--- src/rtl/pwm_duty_meter.sv ---
// pwm_duty_meter
//   Measures the high time and the rise-to-rise period of an asynchronous PWM
//   line, both in clkI cycles, and publishes one result per PWM period.
//   A line that stops toggling produces a timeout result instead. The timeout
//   result carries the stuck level and marks the measurement stale.
//
// Ports
//   clkI     in   1  system clock, rising edge
//   rstnI    in   1  asynchronous active-low reset
//   pwmI     in   1  PWM line, asynchronous to clkI
//   highO    out  W  high time of the last complete period
//   periodO  out  W  rise-to-rise period of the last complete period
//   validO   out  1  one-cycle strobe; highO/periodO/levelO updated this cycle
//   staleO   out  1  1 = no valid measurement since reset or last timeout
//   levelO   out  1  synchronised line level captured at the last timeout
module pwm_duty_meter #(
  parameter int unsigned W = 12
) (
  input  logic         clkI,
  input  logic         rstnI,
  input  logic         pwmI,
  output logic [W-1:0] highO,
  output logic [W-1:0] periodO,
  output logic         validO,
  output logic         staleO,
  output logic         levelO
);

  localparam logic [W-1:0] CNT_MAX = {W{1'b1}};
  localparam logic [W-1:0] CNT_ONE = W'(1);

  typedef enum logic [1:0] {
    ST_SYNC = 2'd0,
    ST_HIGH = 2'd1,
    ST_LOW  = 2'd2
  } state_e;

  // Synchroniser (s1, s2) and edge-detect delay flop (s3)
  logic s1_q, s2_q, s3_q;

  state_e         state_q, state_d;
  logic [W-1:0]   hcnt_q, hcnt_d;
  logic [W-1:0]   pcnt_q, pcnt_d;
  logic [W-1:0]   high_q, high_d;
  logic [W-1:0]   period_q, period_d;
  logic           valid_q, valid_d;
  logic           stale_q, stale_d;
  logic           level_q, level_d;

  logic           rise_c;
  logic           fall_c;
  logic           pcnt_max_c;
  logic           timeout_c;

  assign rise_c     = s2_q & ~s3_q;
  assign fall_c     = ~s2_q & s3_q;
  assign pcnt_max_c = (pcnt_q == CNT_MAX);

  // Input synchroniser and edge-detect delay
  always_ff @(posedge clkI or negedge rstnI) begin
    if (!rstnI) begin
      s1_q <= 1'b0;
      s2_q <= 1'b0;
      s3_q <= 1'b0;
    end else begin
      s1_q <= pwmI;
      s2_q <= s1_q;
      s3_q <= s2_q;
    end
  end

  // State, counters and registered results
  always_ff @(posedge clkI or negedge rstnI) begin
    if (!rstnI) begin
      state_q  <= ST_SYNC;
      hcnt_q   <= '0;
      pcnt_q   <= '0;
      high_q   <= '0;
      period_q <= '0;
      valid_q  <= 1'b0;
      stale_q  <= 1'b1;
      level_q  <= 1'b0;
    end else begin
      state_q  <= state_d;
      hcnt_q   <= hcnt_d;
      pcnt_q   <= pcnt_d;
      high_q   <= high_d;
      period_q <= period_d;
      valid_q  <= valid_d;
      stale_q  <= stale_d;
      level_q  <= level_d;
    end
  end

  // Next-state and result logic. Edges are tested before the MAX compare so a
  // rise landing exactly on pcnt==MAX still yields a normal result.
  always_comb begin
    state_d   = state_q;
    hcnt_d    = hcnt_q;
    pcnt_d    = pcnt_q;
    high_d    = high_q;
    period_d  = period_q;
    valid_d   = 1'b0;
    stale_d   = stale_q;
    level_d   = level_q;
    timeout_c = 1'b0;

    case (state_q)
      // First rise only arms the measurement
      ST_SYNC: begin
        if (rise_c) begin
          state_d = ST_HIGH;
          hcnt_d  = CNT_ONE;
          pcnt_d  = CNT_ONE;
        end else if (pcnt_max_c) begin
          timeout_c = 1'b1;
        end else begin
          pcnt_d = pcnt_q + CNT_ONE;
        end
      end

      ST_HIGH: begin
        if (fall_c) begin
          state_d = ST_LOW;
          // Saturate so a fall exactly at MAX cannot wrap the period counter
          if (!pcnt_max_c) begin
            pcnt_d = pcnt_q + CNT_ONE;
          end
        end else if (pcnt_max_c) begin
          timeout_c = 1'b1;
        end else begin
          hcnt_d = hcnt_q + CNT_ONE;
          pcnt_d = pcnt_q + CNT_ONE;
        end
      end

      // Rise closes the period and immediately opens the next one
      ST_LOW: begin
        if (rise_c) begin
          high_d   = hcnt_q;
          period_d = pcnt_q;
          valid_d  = 1'b1;
          stale_d  = 1'b0;
          hcnt_d   = CNT_ONE;
          pcnt_d   = CNT_ONE;
          state_d  = ST_HIGH;
        end else if (pcnt_max_c) begin
          timeout_c = 1'b1;
        end else begin
          pcnt_d = pcnt_q + CNT_ONE;
        end
      end

      default: begin
        state_d = ST_SYNC;
        hcnt_d  = '0;
        pcnt_d  = '0;
      end
    endcase

    // Stuck line: report the level it is stuck at and re-arm from scratch
    if (timeout_c) begin
      valid_d  = 1'b1;
      period_d = CNT_MAX;
      high_d   = s2_q ? CNT_MAX : '0;
      level_d  = s2_q;
      stale_d  = 1'b1;
      state_d  = ST_SYNC;
      pcnt_d   = '0;
      hcnt_d   = '0;
    end
  end

  assign highO   = high_q;
  assign periodO = period_q;
  assign validO  = valid_q;
  assign staleO  = stale_q;
  assign levelO  = level_q;

endmodule
--- config.mk ---
export PLATFORM = asap7
export DESIGN_NAME = pwm_duty_meter
export DESIGN_NICKNAME = d
export VERILOG_FILES = /design/src/rtl/pwm_duty_meter.sv
export SDC_FILE = /design/constraint.sdc
export NUM_CORES = 1
export LEC_CHECK = 0
export ABC_CLOCK_PERIOD_IN_PS = 342
export BUFFER_PORTS_ARGS = -buffer_cell BUFx2_ASAP7_75t_R
export CORE_MARGIN = 1
export CORE_UTILIZATION = 57
export CORNER = TC
export CTS_CLUSTER_DIAMETER = 30
export DETAILED_ROUTE_END_ITERATION = 10
export GPL_ROUTABILITY_DRIVEN = 0
export PLACE_DENSITY = 0.79
export RECOVER_POWER = 100
export SKIP_CTS_REPAIR_TIMING = 1
export SYNTH_ARGS = -nofsm -noshare
export SYNTH_HDL_FRONTEND = slang
export SYNTH_SLANG_ARGS = --single-unit
export TNS_END_PERCENT = 10
--- constraint.sdc ---
# times in ps, capacitances in fF
create_clock -name clkI -period 342 [get_ports clkI]
set_input_delay 34.2 -clock clkI [delete_from_list [all_inputs] [get_ports clkI]]
set_output_delay 34.2 -clock clkI [all_outputs]
set_load 2 [all_outputs]
==> results_dict.tcl, run 1 <==
set metrics [dict create \
    outcome "finished clean" \
    yosys_register_bits 56 \
    critPathRequiredTime_ps 381 \
    cp-start-kind "flip-flop" \
    cts_buffers 5 \
    port_buffers 29 \
    diodes 0 \
    antenna_left 0 \
    fin_skew_ps 7.36 \
    dieArea_sq_um 117 \
    cts_tree "built" \
    vias 3156 \
    multi_input_area_sq_um 18.8 \
    syn_avg_cell_area_sq_um 0.146 \
    busiest_layer "M2" \
    clkLatencyLatePin_ps 60 \
    cp.arrival_ps 365 \
    cap_viol_max_count 0 \
    power.density_nw_per_um2 11400 \
    synthArstFlopShare_pct 100 \
    firstDrtPassIters 4 \
    critPathKind "flip-flop to flip-flop" \
    synth_simple_gate_area_share_pct 17.0 \
    max_freq_mhz 3070 \
    dpl.hpwl_um 545 \
    synthAdderAreaFrac_pct 0 \
    synth_area_leaders "DFFASRHQNx1 (48%), OR3x1 (5.7%), OA21x2 (5.3%)" \
    routedWlPerCell_um 1.64 \
    synth.most_common_cell "DFFASRHQNx1" \
    vdd.ir_drop.worst_v 0.00374 \
    dieWidth_um 10.8 \
    ys.flop_type "DFFASRHQNx1" \
    boundaryPins 30 \
    seqCellArea_sq_um 21.2 \
    drc 0 \
    start_util_pct 58.4 \
    final_cell_area_sq_um 51.4 \
    grt_use_m4_pct 2.32 \
    viasPerCell 6.83 \
    grt_pass1_vias 2748 \
    fillerInstances 388 \
    yosysTopAreaCellShare_pct 48.1 \
    synth_seq_area_share_pct 48.1 \
    grt_remaining_overflow 0 \
    rows 32 \
    hold_viol_final 0 \
    netlist_area_sq_um 44.1 \
    p_leak_nw 36.9 \
    tightestPinTransition_ps 166 \
    hold_class "input port to async pin" \
    num-nets-final 400 \
    timing.final.crit_share_pct 95.3 \
    cts.sinks 56 \
    placedInstanceArea_sq_um 50.2 \
    worst_setup_path_end_kind "flip-flop" \
    tns_ps 0 \
    yosysTopAreaCell "DFFASRHQNx1" \
    fp.dieH_um 10.8 \
    synth_comb_area_leader "compound AO/OA/AOI/OAI gates" \
    root_buffer "BUFx2" \
    grt_max_degree 37 \
    gr-usage-m2_pct 20.6 \
    wl_um 757 \
    ys_types 28 \
    synth_compound_area_share_pct 23.4 \
    syn_inst 303 \
    m3_usage_pct 16.3 \
    finalSetupViolCount 0 \
    drive_gt1_share_pct 26.4 \
    grt_pass1_wl_um 1260 \
    fp.coreArea_sq_um 75.6 \
    hold_slack_ps 6.44 \
    cp_max_fo 25 \
    synth.cells.most_frequent "DFFASRHQNx1 (56), INVx1 (43), OR3x1 (29)" \
    track_usage_pct 8.31 \
    grt_setup_unrepaired "false" \
    yosys_warnings 1 \
    fin_crit_ps 326 \
    drv_slew 0 \
    yosys.area_share.xor_xnor_pct 2.18 \
    slew-limit-headroom_pct 48.1 \
    drtIter0Drc 91 \
    syn_to_final_growth_pct 16.5 \
    htree_num_levels 2 \
    clk_pin_slew_ps 53 \
    cts.path.max_buffers 2 \
]
## layout by cell type (no fill, tap or decap), types with 3 or more instances in the layout
cell / instances
BUFx2: 42
AO21x1: 24
AND3x1: 3
XOR2x2: 6
TIEHIx1: 56
AO32x1: 12
NOR3x1: 4
AOI21x1: 12
DFFASRHQNx1: 56
NAND2x1: 6
OA21x2: 23
INVx1: 44
OA211x2: 6
OR4x1: 11
AND5x1: 3
AND2x2: 6
NOR2x1: 7
BUFx3: 17
OR3x1: 29
OR5x1: 5
OAI21x1: 19
## kinds of logic after synthesis
group / Yosys count
simple gates: 77
buf+inv: 66
flops: 56
xor+xnor: 6
other cells: 1
compound gates: 97
## critical path, cell delays in order, from the launching register on
cell and delay (ps):
DFFASRHQNx1 83, OR4x1 58, NOR3x1 33, OA21x2 34, NOR2x2 50, OAI21x1 30
## layer usage
metal	up-vias	wire, um	share of wire, %
M5	0	17	2.2
M6	0	0	0
M1	1186	-	-
M7	-	0	0
M2	1719	273	36
M4	21	93	12
M3	230	373	49
## per-stage QoR
stage               instances  worst slack (ps)  util, %  total power [mW]
floorplan                 358              36.4        -             0.442
global placement          450              35.9     66.4             0.495
detailed placement        450              31.9     66.4             0.499
CTS                       458              21.2     67.7             0.589
global route              462              10.4     68.0             0.609
finish                    462              16.1     68.0             0.587
## where the power goes
| part | switching [mW] | internal (mW) | total, mW | leakage, nW |
|---|---|---|---|---|
| Sequential | 0.0345 | 0.204 | 0.239 | 8.73 |
| Combinational | 0.133 | 0.121 | 0.254 | 27.2 |
| Clock | 0.0633 | 0.0312 | 0.0946 | 0.892 |
| Total | 0.231 | 0.357 | 0.587 | 36.9 |
## layout make-up
type / count / area share (%)
tie: 56 / 4.77
inverter: 44 / 3.74
multi-input combinational: 180 / 36.5
sequential: 56 / 41.3
tap: 64 / 3.63
clock buffer: 6 / 1.11
clock inverter: 2 / 0.794
timing repair buffer: 54 / 8.14
## worst paths after layout
| kind | slack, ps | end | start | cells past startpoint |
|---|---|---|---|---|
| min | 6 | highO[7] | rstnI | 2 |
| min in group clkI | 17 | s1_q | pwmI | 4 |
| min reg2reg | 38 | s2_q | s1_q | 1 |
| max | 16 | highO[6] | pcnt_q[5] | 5 |
| max in group asynchronous | 208 | highO[1] | rstnI | 3 |
| max reg2reg | 16 | highO[6] | pcnt_q[5] | 5 |
## state kept, by name, summed over array words and instances, names as in the netlist
register	cells
highO	12
levelO	1
s1_q	1
s2_q	1
s3_q	1
periodO	12
state_q	2
staleO	1
validO	1
pcnt_q	12
hcnt_q	12
Note: power is estimated with default switching activity, not from simulation.
==> run 2, diff against run 1 <==
--- a/config.mk
+++ b/config.mk
@@ -5,7 +5,7 @@
 export SDC_FILE = /design/constraint.sdc
 export NUM_CORES = 1
 export LEC_CHECK = 0
-export ABC_CLOCK_PERIOD_IN_PS = 342
+export ABC_CLOCK_PERIOD_IN_PS = 340
 export BUFFER_PORTS_ARGS = -buffer_cell BUFx2_ASAP7_75t_R
 export CORE_MARGIN = 1
 export CORE_UTILIZATION = 57
==> constraint.sdc (replaced) <==
# times in ps, capacitances in fF
create_clock -name clkI -period 340 [get_ports clkI]
set_input_delay 34 -clock clkI [delete_from_list [all_inputs] [get_ports clkI]]
set_output_delay 34 -clock clkI [all_outputs]
set_load 2 [all_outputs]
==> run 2 against run 1 <==
Via count fell by 2.7%. Sequential share of layout area barely moved. Routed wire length rose by 0.13%. Non-clock buffer count did not move. Hold slack improved by 2.0 ps. Cell count did not move. Highest routed layer unchanged. Critical path depth rose by 1. Sequential power barely moved. First-iteration DRC count rose by 27%.
==> results_dict.tcl, run 2 (synthesis results as in run 1) <==
set metrics [dict create \
    outcome "finished clean" \
    drive_gt1_share_pct 26.4 \
    r2r-start "pcnt_q[4]" \
    finalPower_uw 593 \
    timing.final.crit_share_pct 96.5 \
    rows 32 \
    firstDrtPassIters 4 \
    tightestPinTransition_ps 161 \
    start_util_pct 58.4 \
    num-nets-final 400 \
    clkLatencyLatePin_ps 64 \
    place_inst 450 \
    cts_tree "built" \
    boundaryPins 30 \
    dieArea_sq_um 117 \
    cts.path.max_buffers 2 \
    dieWidth_um 10.8 \
    wl_um 758 \
    worst_slack_ps 11.9 \
    power.density_nw_per_um2 11500 \
    antenna_left 0 \
    vdd.ir_drop.worst_v 0.00357 \
    hold_class "input port to async pin" \
    drtIter0Drc 116 \
    r2r-end "highO[6]" \
    reg2regPathDepth 6 \
    fp.coreArea_sq_um 75.6 \
    htree_num_levels 2 \
    grt_setup_unrepaired "false" \
    max_freq_mhz 3050 \
    grt_pass1_wl_um 1280 \
    viasPerCell 6.65 \
    port_buffers 29 \
    root_buffer "BUFx2" \
    clk_pin_slew_ps 58 \
    p_leak_nw 36.9 \
    slew-limit-headroom_pct 49.8 \
    stdcell_count 462 \
    finalSetupViolCount 0 \
    fin_skew_ps 9.83 \
    dp_slack_ps 31.0 \
    r2r_slack_ps 12 \
    final_util_pct 68.0 \
    cp.arrival_ps 368 \
    grt_pass1_vias 2763 \
    worst_setup_path_end_kind "flip-flop" \
    cp_max_fo 13 \
    vias 3071 \
    diodes 0 \
    critPathRequiredTime_ps 380 \
    tns_ps 0 \
    critPathKind "flip-flop to flip-flop" \
    grt_max_degree 37 \
    cap_viol_max_count 0 \
    hold_viol_final 0 \
    cts.sinks 56 \
    grt_remaining_overflow 0 \
    dpl.hpwl_um 540 \
    syn_to_final_growth_pct 16.5 \
    drc 0 \
    final_cell_mix "DFFASRHQNx1 (56), TIEHIx1 (56), INVx1 (44)" \
    fin_crit_ps 328 \
    cp-start-kind "flip-flop" \
    routedWlPerCell_um 1.64 \
    cts_buffers 5 \
    drv_slew 0 \
    track_usage_pct 8.53 \
    fp.dieH_um 10.8 \
]
## run 2: cell types whose count changed in the layout (fill, tap and decap cells not counted)
cell   change
BUFx2      -1
BUFx3      +1
## run 2: per-layer routing
metal	track usage, %	routed length, um	vias to the layer above	share of wire [%]
M7	0	0	-	0
M6	0	0	0	0
M3	16.8	377	173	50
M4	2.50	75	16	9.9
M5	1.78	15	0	2.0
M1	-	-	1186	-
M2	20.8	290	1696	38
## run 2: through the flow
step           area (sq um)  hold WS (ps)
3_3_place_gp           50.2          39.9
3_5_place_dp           50.2          40.0
4_1_cts                51.2         -36.6
2_1_floorplan          46.5          7.33
5_1_grt                51.4          10.9
6_report               51.4          8.44
## run 2: power by group
group	switching [mW]	total (mW)	internal, mW
registers	0.0345	0.240	0.206
clock network	0.0650	0.0964	0.0314
logic	0.134	0.256	0.122
## run 2: layout make-up
type	count	area [sq um]
clock buffer	6	0.569
tie	56	2.45
timing repair buffer	54	4.20
clock inverter	2	0.408
fill	408	24.2
tap	64	1.87
sequential	56	21.2
inverter	44	1.92
multi-input combinational	180	18.8
## run 2: how the worst max path moves through the flow
stage               startpoint          to
finish               pcnt_q[4]    highO[6]
global route         pcnt_q[5]    highO[5]
CTS                  pcnt_q[4]    highO[1]
detailed placement   pcnt_q[2]   highO[11]
global placement     pcnt_q[4]   highO[11]
floorplan            pcnt_q[1]  periodO[0]
## run 2: worst max-delay path: stages (launching register included)
cell         delay (ps)
DFFASRHQNx1          79
OR3x1                42
NOR3x1               35
BUFx3                36
OA211x2              63
AO21x1               32
OAI21x1              13
